==> src/rtl/jtag_scan_chain.sv <==
// JTAG instruction and data register stage that sits behind the TAP state machine.
// Holds the IR plus the IDCODE, BYPASS and USER data registers, and drives a registered TDO.
module jtag_scan_chain #(
  parameter int          IR_WIDTH   = 4,
  parameter logic [31:0] IDCODE_VAL = 32'h000FAF01,
  parameter int          USER_WIDTH = 8
) (
  input  logic                  tck,
  input  logic                  trst,
  input  logic                  tdi,
  input  logic                  test_logic_reset,
  input  logic                  capture_ir,
  input  logic                  shift_ir,
  input  logic                  update_ir,
  input  logic                  capture_dr,
  input  logic                  shift_dr,
  input  logic                  update_dr,
  input  logic [USER_WIDTH-1:0] user_capture_in,
  output logic                  tdo,
  output logic [IR_WIDTH-1:0]   ir_value,
  output logic [USER_WIDTH-1:0] user_q,
  output logic                  abort_pulse
);

  localparam logic [IR_WIDTH-1:0] IR_IDCODE  = IR_WIDTH'(4'b1110);
  localparam logic [IR_WIDTH-1:0] IR_BYPASS  = IR_WIDTH'(4'b1111);
  localparam logic [IR_WIDTH-1:0] IR_ABORT   = IR_WIDTH'(4'b1000);
  localparam logic [IR_WIDTH-1:0] IR_USER    = IR_WIDTH'(4'b0010);
  localparam logic [IR_WIDTH-1:0] IR_CAPTURE = IR_WIDTH'(2'b01);

  typedef enum logic [1:0] {
    DR_BYPASS,
    DR_IDCODE,
    DR_USER,
    DR_ABORT
  } dr_sel_t;

  dr_sel_t               dr_sel;
  logic [IR_WIDTH-1:0]   ir_shift;
  logic [31:0]           idcode_shift;
  logic                  bypass_bit;
  logic [USER_WIDTH-1:0] user_shift;
  logic [USER_WIDTH-1:0] user_shift_next;
  logic                  dr_lsb;

  // NOTE: every combinational output gets a default before the case so no latch is inferred.
  always_comb begin
    dr_sel = DR_BYPASS;
    case (ir_value)
      IR_IDCODE: dr_sel = DR_IDCODE;
      IR_BYPASS: dr_sel = DR_BYPASS;
      IR_ABORT:  dr_sel = DR_ABORT;
      IR_USER:   dr_sel = DR_USER;
      default:   dr_sel = DR_BYPASS;
    endcase
  end

  // ABORT and unrecognised codes scan through the bypass bit.
  always_comb begin
    dr_lsb = bypass_bit;
    case (dr_sel)
      DR_IDCODE: dr_lsb = idcode_shift[0];
      DR_USER:   dr_lsb = user_shift[0];
      default:   dr_lsb = bypass_bit;
    endcase
  end

  // Written as shift-and-or so a 1-bit USER register needs no empty slice.
  assign user_shift_next = (user_shift >> 1) | (USER_WIDTH'(tdi) << (USER_WIDTH - 1));

  // NOTE: all state uses non-blocking assignments so every register samples pre-edge values.
  always_ff @(posedge tck or posedge trst) begin
    if (trst) begin
      tdo          <= 1'b0;
      ir_value     <= IR_IDCODE;
      ir_shift     <= '0;
      user_q       <= '0;
      abort_pulse  <= 1'b0;
      idcode_shift <= IDCODE_VAL;
      bypass_bit   <= 1'b0;
      user_shift   <= '0;
    end else begin
      tdo         <= 1'b0;
      abort_pulse <= 1'b0;
      if (test_logic_reset) begin
        ir_value <= IR_IDCODE;
        ir_shift <= '0;
      end else if (capture_ir) begin
        ir_shift <= IR_CAPTURE;
      end else if (capture_dr) begin
        case (dr_sel)
          DR_IDCODE: idcode_shift <= IDCODE_VAL;
          DR_USER:   user_shift   <= user_capture_in;
          DR_BYPASS: bypass_bit   <= 1'b0;
          default:   ;
        endcase
      end else if (shift_ir) begin
        tdo      <= ir_shift[0];
        ir_shift <= {tdi, ir_shift[IR_WIDTH-1:1]};
      end else if (shift_dr) begin
        tdo <= dr_lsb;
        case (dr_sel)
          DR_IDCODE: idcode_shift <= {tdi, idcode_shift[31:1]};
          DR_USER:   user_shift   <= user_shift_next;
          default:   bypass_bit   <= tdi;
        endcase
      end else if (update_ir) begin
        ir_value    <= ir_shift;
        abort_pulse <= (ir_shift == IR_ABORT);
      end else if (update_dr) begin
        if (dr_sel == DR_USER) user_q <= user_shift;
      end
    end
  end

endmodule

==> config.mk <==
export PLATFORM = asap7
export DESIGN_NAME = jtag_scan_chain
export DESIGN_NICKNAME = d
export VERILOG_FILES = /design/src/rtl/jtag_scan_chain.sv
export SDC_FILE = /design/constraint.sdc
export NUM_CORES = 1
export LEC_CHECK = 0
export ABC_AREA = 1
export BUFFER_PORTS_ARGS = -buffer_cell BUFx4_ASAP7_75t_R
export CAP_MARGIN = 40
export CORE_ASPECT_RATIO = 1.25
export CORE_MARGIN = 1
export CORE_UTILIZATION = 47
export CORNER = TC
export CTS_CLUSTER_SIZE = 28
export DETAILED_ROUTE_END_ITERATION = 16
export GPL_ROUTABILITY_DRIVEN = 1
export PLACE_DENSITY = 0.75
export SLEW_MARGIN = 0
export SYNTH_ARGS = -nofsm -noshare
export SYNTH_HDL_FRONTEND = slang
export SYNTH_SLANG_ARGS = --single-unit
==> constraint.sdc <==
# times in ps, capacitances in fF
create_clock -name tck -period 320 [get_ports tck]
set_clock_uncertainty 15 [all_clocks]
set_input_delay 48 -clock tck [delete_from_list [all_inputs] [get_ports tck]]
set_output_delay 48 -clock tck [all_outputs]
set_load 1 [all_outputs]
==> results of run 1 <==
==> per-layer routing <==
| layer | vias to the layer above | part of all wire, % | track usage (%) |
|---|---|---|---|
| M1 | 1179 | - | - |
| M2 | 1605 | 36 | 13.6 |
| M3 | 101 | 53 | 13.3 |
| M4 | 31 | 6.6 | 2.61 |
| M5 | 0 | 4.5 | 2.88 |
| M6 | 0 | 0 | 0 |
| M7 | - | 0 | 0 |
==> per-stage QoR <==
| step | worst slack, ps | std cells |
|---|---|---|
| global route | 17.9 | 530 |
| floorplan | 8.32 | 402 |
| detailed placement | 20.6 | 511 |
| CTS | 31.5 | 530 |
| finish | 27.1 | 530 |
| global placement | 25.5 | 511 |
==> power groups by stage <==
stage,clock (mW),sequential (mW),combinational (mW)
final,0.172,0.198,0.121
after global routing,0.182,0.199,0.129
after CTS,0.175,0.198,0.122
after detailed placement,0,0.203,0.121
after global placement,0,0.203,0.120
after floorplan,0,0.203,0.107
==> path summary, 6_finish.rpt <==
kind | start | to | depth (start not counted)
max reg2reg | ir_value[0]$_DFFE_PP0P_ | idcode_shift[17]$_DFFE_PP1P_ | 6
max in group asynchronous | trst | ir_value[2]$_DFFE_PP1P_ | 4
min | test_logic_reset | ir_shift[0]$_DFFE_PP0P_ | 3
min reg2reg | user_q[0]$_DFFE_PP0P_ | user_q[0]$_DFFE_PP0P_ | 1
min in group asynchronous | trst | ir_value[0]$_DFFE_PP0P_ | 3
max | ir_value[0]$_DFFE_PP0P_ | idcode_shift[17]$_DFFE_PP1P_ | 6
==> cell usage after synthesis, types with 2 or more instances <==
cell,instances,area [um^2]
OAI21x1,45,5.25
NAND3x1,11,1.76
AOI21x1,13,1.52
NOR2x2,3,0.437
AND3x1,4,0.350
NAND2x2,30,4.37
BUFx2,5,0.365
DFFASRHQNx1,59,22.4
BUFx3,2,0.175
AND2x2,3,0.262
AO21x1,8,0.700
NOR2x1,38,3.32
NAND2x1,34,2.97
BUFx6f,5,0.729
BUFx12f,3,0.787
AND4x1,2,0.204
INVx1,68,2.97
AO22x1,3,0.394
==> kinds of logic after synthesis <==
| family | after synthesis | share of synthesized area, % |
|---|---|---|
| AND/OR/NAND/NOR | 129 | 28.7 |
| buffers and inverters | 85 | 10.3 |
| AO/OA/AOI/OAI | 70 | 16.1 |
| flip-flops | 59 | 44.8 |
| other | 1 | 0.0876 |
==> cell usage in the layout (no fill, tap or decap), drive strengths merged, types with 4 or more instances in the layout <==
cell type / instances
INV: 73
NAND2: 64
DFFASRHQN: 59
TIEHI: 59
BUF: 56
OAI21: 45
NOR2: 41
AOI21: 13
NAND3: 11
AO21: 8
AND3: 4
==> area by class of cell <==
| class | instances | area share [%] |
|---|---|---|
| Sequential cell | 59 | 37.5 |
| Tie cell | 59 | 4.33 |
| Clock buffer | 13 | 2.59 |
| Multi-Input combinational cell | 199 | 37.5 |
| Timing Repair Buffer | 43 | 8.36 |
| Clock inverter | 3 | 0.391 |
| Tap cell | 84 | 4.11 |
| Inverter | 70 | 5.23 |
==> state kept, by name, indices dropped and copies added, names as in the netlist <==
name	flops
idcode_shift	32
user_q	8
user_shift	8
ir_shift	4
ir_value	4
abort_pulse	1
bypass_bit	1
tdo	1
==> worst max-delay path, stage by stage (launching register included) <==
cell,delay [ps]
DFFASRHQNx1,78
NAND2x1,36
NOR2x1,25
NAND2x2,38
BUFx24,47
NAND2x2,13
OAI21x1,9
==> impl_results.md, run 1 <==
- Clock Path Buffers: 2
- Sw Pwr: 0.166 mW
- DR vias/cell: 5.50
- Diode count: 0
- Register area share after synthesis: 44.8%
- Min-delay worst type: primary input to flop
- Power Density: 8250 nW/um^2
- Post-cts resize count: 0
- Crit path kind: flop to flop
- I/O pins: 32
- Fin. max-slew vios: 0
- WHS: 9.79 ps
- Placeable Area: 104 um^2
- # hold bufs at CTS: 3
- Combinational cell fraction of total power: 24.7%
- Library cells used by synthesis: 26
- # DRC: 0
- Layout cell share with drive strength beyond 1: 22.4%
- Wirelength per Cell: 1.37 um
- Yosys warns: 1
- Cts bufs inserted: 9
- Syn avg cell area: 0.145 um^2
- Clock Sinks: 59
- Final core utilization: 57.3%
- Worst Tran Pin Value: 92.1 ps
- Row cnt: 42
- Max frequency: 3410 MHz
- Clk pwr share: 35.0%
- Internal reg-to-reg setup slack: 27 ps
- TritonCTS clock tree: done
- Setup-failing EPs final: 0
- Relative slew slack: 71.2%
- Synth Cell Area: 49.9 um^2
- Starting Density: 48.0%
- Worst-path clk slew: 22 ps
- Final instance area: 59.6 um^2
- Routed wire length: 728 um
- Worst EP arrival: 319 ps
- Multi-input combinational cell area: 22.4 um^2
- Internal Power: 0.326 mW
- CP required: 346 ps
- Final cycle utilization of the critical path: 91.5%
- MaxCap Viol Count: 0
- Syn Inst Count: 344
- Total Nets Final: 459
- Total Power: 0.492 mW
- Routed M3 length: 384 um
- P&R area growth vs syn: 19.5%
- Htree depth: 3
- Fillers: 538
- Via count: 2916
- Min Tclk post-route: 293 ps
- Maximum vdd drop: 0.00331 V
- Crit path capture type: flop
- Ys flop type: DFFASRHQNx1
- Die Height: 13.5 um
- WL M4: 48 um
- Overflow after GRT: 0
- Number of port buffers: 31
- Ys async rst share: 100%
- M2 WL: 262 um
- GPL Wtd Cong: 0.525
- RSZ-0062 raised after global routing: no
- Vias in the first global route: 2832
- Gr usage total: 6.59%
- First-pass GRT wire length: 1.27 mm
- Post-DP Area: 57.6 um^2
- Post-DP HPWL: 543 um
- Setup_tns: 0 ps
- Final hold vios: 0
- LEAKAGE: 44.5 nW
- Share of power burned in registers: 40.3%
- Largest net degree at the start of global routing: 45
- FF/Latch Area: 22.4 um^2
- Status: complete, no violations
- Clock latency on the worst-skew pair: 62 ps
- Die area: 152 um^2
- Drt initial violations: 36
- Sw Share: 33.7%
- Crit Path Max Fanout: 33
- Flops & latches, synth: 59
- Final ANT Viol Nets: 0
- Root Driver: BUFx4
- 1st-pass router iterations: 3
- Chip Width: 11.2 um
- Post-CTS Setup Repair Bufs: 0
- Worst setup SP type: flop
No activity file was read; power rests on OpenSTA's default activity.
==> inputs of run 2 (changes only) <==
--- a/config.mk
+++ b/config.mk
@@ -12,9 +12,9 @@
 export CORE_MARGIN = 1
 export CORE_UTILIZATION = 47
 export CORNER = TC
+export CTS_BUF_LIST = BUFx4_ASAP7_75t_R BUFx8_ASAP7_75t_R BUFx16f_ASAP7_75t_R
 export CTS_CLUSTER_SIZE = 28
 export DETAILED_ROUTE_END_ITERATION = 16
-export GPL_ROUTABILITY_DRIVEN = 1
 export PLACE_DENSITY = 0.75
 export SLEW_MARGIN = 0
 export SYNTH_ARGS = -nofsm -noshare
==> impl_results.md, run 2 (synthesis results as in run 1) <==
- Setup_tns: 0 ps
- Post-DP HPWL: 543 um
- Maximum vdd drop: 0.00336 V
- Chip Width: 11.2 um
- Total Nets Final: 459
- Biggest regs: idcode_shift x32, user_q x8, user_shift x8
- Worst-path clk slew: 21 ps
- WHS: 10.4 ps
- Relative slew slack: 71.2%
- P&R area growth vs syn: 19.2%
- Total Power: 0.482 mW
- Die area: 152 um^2
- Gr usage total: 6.63%
- Htree depth: 3
- Min Tclk post-route: 295 ps
- Final ANT Viol Nets: 0
- Placeable Area: 104 um^2
- Routed wire length: 733 um
- Post-Place Cells: 511
- Fin. max-slew vios: 0
- Crit path kind: flop to flop
- I/O pins: 32
- Cts bufs inserted: 9
- Via count: 2946
- Most common cell type on the critical path: NAND2x2
- CP required: 345 ps
- Crit path capture type: flop
- MaxCap Viol Count: 0
- Fin cells: 530
- Number of port buffers: 31
- Clock Path Buffers: 2
- Starting Density: 48.0%
- Setup-failing EPs final: 0
- Power Density: 8110 nW/um^2
- Clock Sinks: 59
- Worst EP arrival: 321 ps
- Top delay family on crit path: simple AND/OR/NAND/NOR gates
- Root Driver: BUFx4
- Post-cts resize count: 0
- Crit Path Max Fanout: 33
- Final instance area: 59.5 um^2
- # hold bufs at CTS: 3
- Post-CTS Setup Repair Bufs: 0
- Status: complete, no violations
- GPL Wtd Cong: 0.525
- LEAKAGE: 44.3 nW
- Max frequency: 3390 MHz
- Most frequent cells in the layout: 67 x INVx1, 59 x DFFASRHQNx1, 59 x TIEHIx1
- First-pass GRT wire length: 1.28 mm
- Post-DP Area: 57.6 um^2
- Worst setup SP type: flop
- Row cnt: 42
- Final hold vios: 0
- Max reg flops: 32
- Wirelength per Cell: 1.38 um
- Largest net degree at the start of global routing: 45
- Clock latency on the worst-skew pair: 62 ps
- Drt initial violations: 42
- Largest register by flop count: idcode_shift
- Vias in the first global route: 2851
- RSZ-0062 raised after global routing: no
- Worst Tran Pin Value: 92.3 ps
- Most common cell after layout, fill and taps aside: INVx1
- Final cycle utilization of the critical path: 92.3%
- Die Height: 13.5 um
- Critical Path Max Stage Delay: 78 ps
- Layout cell share with drive strength beyond 1: 22.4%
- WP buf/inv: 1
- Slowest stage cell, crit path: DFFASRHQNx1
- Overflow after GRT: 0
- TritonCTS clock tree: done
- Diode count: 0
- CP Cell Sequence: NAND2x1 -> NOR2x1 -> NAND2x2 -> BUFx24 -> NAND2x2 -> OAI21x1
- # DRC: 0
- 1st-pass router iterations: 2
- DR vias/cell: 5.56
- Min-delay worst type: primary input to flop
==> run 2: cell type report <==
| class | instances | area [um^2] |
|---|---|---|
| clock buffer | 12 | 1.37 |
| sequential | 59 | 22.4 |
| tap | 84 | 2.45 |
| timing repair buffer | 43 | 4.99 |
| clock inverter | 4 | 0.292 |
| tie | 59 | 2.58 |
| inverter | 70 | 3.12 |
| fill | 537 | 44.6 |
| multi-input combinational | 199 | 22.4 |
==> run 2: through the flow <==
stage                     utilization (%)  setup WS (ps)
after floorplan                         -           8.32
after global placement               55.4           25.5
after detailed placement             55.4           20.6
after CTS                            57.2           31.5
after global routing                 57.2           17.8
final                                57.2           24.7
==> run 2: worst paths after layout <==
kind | from | to | slack, ps | cells after the start
worst max-delay path | ir_value[0]$_DFFE_PP0P_ | idcode_shift[17]$_DFFE_PP1P_ | 25 | 6
worst min-delay path | test_logic_reset | ir_shift[0]$_DFFE_PP0P_ | 10 | 3
worst max register to register | ir_value[0]$_DFFE_PP0P_ | idcode_shift[17]$_DFFE_PP1P_ | 25 | 6
worst min register to register | user_q[0]$_DFFE_PP0P_ | user_q[0]$_DFFE_PP0P_ | 41 | 1
max in group asynchronous | trst | ir_value[2]$_DFFE_PP1P_ | 167 | 4
min in group asynchronous | trst | ir_value[0]$_DFFE_PP0P_ | 11 | 3
==> run 2: metal layers <==
metal / up-vias / part of all wire [%] / GRT usage [%] / wire length [um]
M6: 0 / 0 / 0 / 0
M2: 1625 / 35 / 13.5 / 257
M1: 1179 / - / - / -
M4: 29 / 7.0 / 2.61 / 51
M5: 0 / 4.5 / 2.80 / 33
M3: 113 / 53 / 13.6 / 391
M7: - / 0 / 0 / 0
==> run 2: worst register-to-register path, delay by kind of cell (launching register included) <==
kind	cells	stage delay [ps]
flip-flops	1	78
buffers and inverters	1	46
AO/OA/AOI/OAI	1	9
AND/OR/NAND/NOR	4	125
==> run 2: power breakdown <==
part           internal [mW]  switching, mW  total [mW]  leakage (nW)
clock network         0.0812         0.0816       0.163          1.98
logic                 0.0447         0.0766       0.121          32.2
registers              0.191        0.00767       0.198          10.1
==> inputs of run 3 (changes only) <==
--- a/config.mk
+++ b/config.mk
@@ -10,12 +10,12 @@
 export CAP_MARGIN = 40
 export CORE_ASPECT_RATIO = 1.25
 export CORE_MARGIN = 1
-export CORE_UTILIZATION = 47
+export CORE_UTILIZATION = 60
 export CORNER = TC
 export CTS_BUF_LIST = BUFx4_ASAP7_75t_R BUFx8_ASAP7_75t_R BUFx16f_ASAP7_75t_R
 export CTS_CLUSTER_SIZE = 28
 export DETAILED_ROUTE_END_ITERATION = 16
-export PLACE_DENSITY = 0.75
+export PLACE_DENSITY = 0.9
 export SLEW_MARGIN = 0
 export SYNTH_ARGS = -nofsm -noshare
 export SYNTH_HDL_FRONTEND = slang
==> impl_results.md, run 3 (synthesis results as in run 1) <==
- Status: complete, no violations
- TritonCTS clock tree: done
- Global routing M3 resource utilization: 18.4%
- Slowest stage cell, crit path: DFFASRHQNx1
- Diode count: 0
- Routed M3 length: 418 um
- Worst Tran Pin Value: 98.0 ps
- Setup-failing EPs final: 0
- RR Startpoint: ir_value[1]$_DFFE_PP1P_
- Final cycle utilization of the critical path: 91.5%
- Critical Path Start: ir_value[1]$_DFFE_PP1P_
- GRT busiest layer: M3
- Sw Pwr: 0.159 mW
- First-pass GRT wire length: 1.30 mm
- Max reg flops: 32
- Starting Density: 61.7%
- Critical Path End: idcode_shift[26]$_DFFE_PP0P_
- Worst setup margin: 27.3 ps
- Number of port buffers: 31
- Final ANT Viol Nets: 0
- Clk pwr share: 33.7%
- Fin. max-slew vios: 0
- Final hold vios: 0
- Worst-path clk slew: 20 ps
- Total Nets Final: 460
- Max frequency: 3420 MHz
- Row cnt: 37
- Post-DP HPWL: 571 um
- Combinational cell fraction of total power: 25.0%
- Crit Path Max Fanout: 14
- Layout cell share with drive strength beyond 1: 22.4%
- Crit path capture type: flop
- Internal Power: 0.321 mW
- Power Density: 8190 nW/um^2
- I/O pins: 32
- Clock Sinks: 59
- Crit path kind: flop to flop
- Reg2reg end: idcode_shift[26]$_DFFE_PP0P_
- Die Height: 12.2 um
- Min-delay worst type: primary input to flop
- GPL Wtd Cong: 0.536
- Clock latency on the worst-skew pair: 61 ps
- Most common cell after layout, fill and taps aside: INVx1
- CP Cell Sequence: INVx2 -> NAND2x1 -> NOR2x1 -> NAND2x2 -> BUFx3 -> NAND2x1 -> OAI21x1
- Worst R2R Path Depth: 7
- RSZ-0062 raised after global routing: no
- Biggest regs: idcode_shift x32, user_q x8, user_shift x8
- Post-Place Worst Slack: 20.3 ps
- # DRC: 0
- 1st-pass router iterations: 3
- Worst setup SP type: flop
- Die area: 124 um^2
- MaxCap Viol Count: 0
- Worst EP arrival: 317 ps
- M2 Resource Use GR: 15.9%
- Post-DP Area: 56.8 um^2
- M2 WL: 233 um
- Largest net degree at the start of global routing: 30
- Root Driver: BUFx4
- Overflow after GRT: 0
- Internal reg-to-reg setup slack: 27 ps
- M4 usage: 2.58%
- LEAKAGE: 42.7 nW
- DR vias/cell: 5.61
- Vias in the first global route: 2981
- Largest register by flop count: idcode_shift
- P&R area growth vs syn: 17.5%
- Share of power burned in registers: 41.3%
- Sw Share: 33.1%
- Most frequent cells in the layout: 67 x INVx1, 59 x DFFASRHQNx1, 59 x TIEHIx1
- Wirelength per Cell: 1.39 um
- WL M4: 46 um
- Gr usage total: 8.22%
- Cts bufs inserted: 9
- Chip Width: 10.2 um
- Critical Path Max Stage Delay: 77 ps
- Htree depth: 3
- Final instance area: 58.7 um^2
- CP required: 344 ps
- Drt initial violations: 41
- Via count: 2916
- Routed wire length: 721 um
- Relative slew slack: 69.4%
- Most common cell type on the critical path: NAND2x1
- Maximum vdd drop: 0.00276 V
- Clock Path Buffers: 2
- Min Tclk post-route: 293 ps
- Setup_tns: 0 ps
- Placeable Area: 80.9 um^2
## run 3: cell types whose count changed in the layout (fill, tap and decap cells not counted)
cell    before  now
BUFx6f       0    3
BUFx24       2    0
INVx3        3    1
BUFx10       1    0
BUFx3        6    7
BUFx8        2    3
INVx2        3    4
INVx4        1    0
## run 3: worst min path at each step
stage	startpoint	end	slack, ps	cells after the start
4_1_cts	tdi	ir_shift[3]$_DFFE_PP0P_	0.6	2
6_report	test_logic_reset	ir_shift[0]$_DFFE_PP0P_	8	3
2_1_floorplan	ir_shift[3]$_DFFE_PP0P_	ir_value[3]$_DFFE_PP1P_	40	1
3_5_place_dp	ir_shift[3]$_DFFE_PP0P_	ir_value[3]$_DFFE_PP1P_	42	1
5_1_grt	test_logic_reset	ir_shift[0]$_DFFE_PP0P_	6	3
3_3_place_gp	ir_shift[3]$_DFFE_PP0P_	ir_value[3]$_DFFE_PP1P_	41	1
## run 3: area by class of cell
cell class,instances,area [um^2]
flip-flops and latches,59,22.4
clock buffers,13,1.55
tie cells,59,2.58
multi-input cells,199,22.4
repair buffers,44,4.43
well taps,74,2.16
inverters,70,3.12
clock inverters,2,0.117
fillers,394,22.2
## run 3: repair_timing
item,4_1_cts,5_1_grt
hold buffers,2,1
hold endpoints to repair,8,1
setup buffers,0,0
resized for setup,0,0
## run 3: routing by layer
metal  vias up  share of wire (%)
M1        1180                  -
M2        1608                 32
M3         100                 58
M4          28                6.4
M5           0                3.2
M6           0                  0
M7           -                  0
## run 3: power by group through the flow
| stage | logic, mW | clock network [mW] | registers (mW) |
|---|---|---|---|
| floorplan | 0.107 | 0 | 0.203 |
| global placement | 0.117 | 0 | 0.203 |
| detailed placement | 0.119 | 0 | 0.203 |
| CTS | 0.120 | 0.163 | 0.199 |
| global route | 0.127 | 0.172 | 0.199 |
| finish | 0.120 | 0.162 | 0.198 |
## run 3: critical path: cells and delay by family, from the launching register on
family | cells | cell delay, ps
compound gates | 1 | 11
buf+inv | 2 | 67
flops | 1 | 77
simple gates | 4 | 98
## run 3: through the flow
step,utilization [%],power [mW],cells,hold WS (ps)
2_1_floorplan,-,0.310,402,39.7
3_3_place_gp,70.2,0.320,502,40.9
3_5_place_dp,70.2,0.323,502,42.1
4_1_cts,72.4,0.482,519,0.644
5_1_grt,72.5,0.497,520,5.92
6_report,72.5,0.480,520,8.39
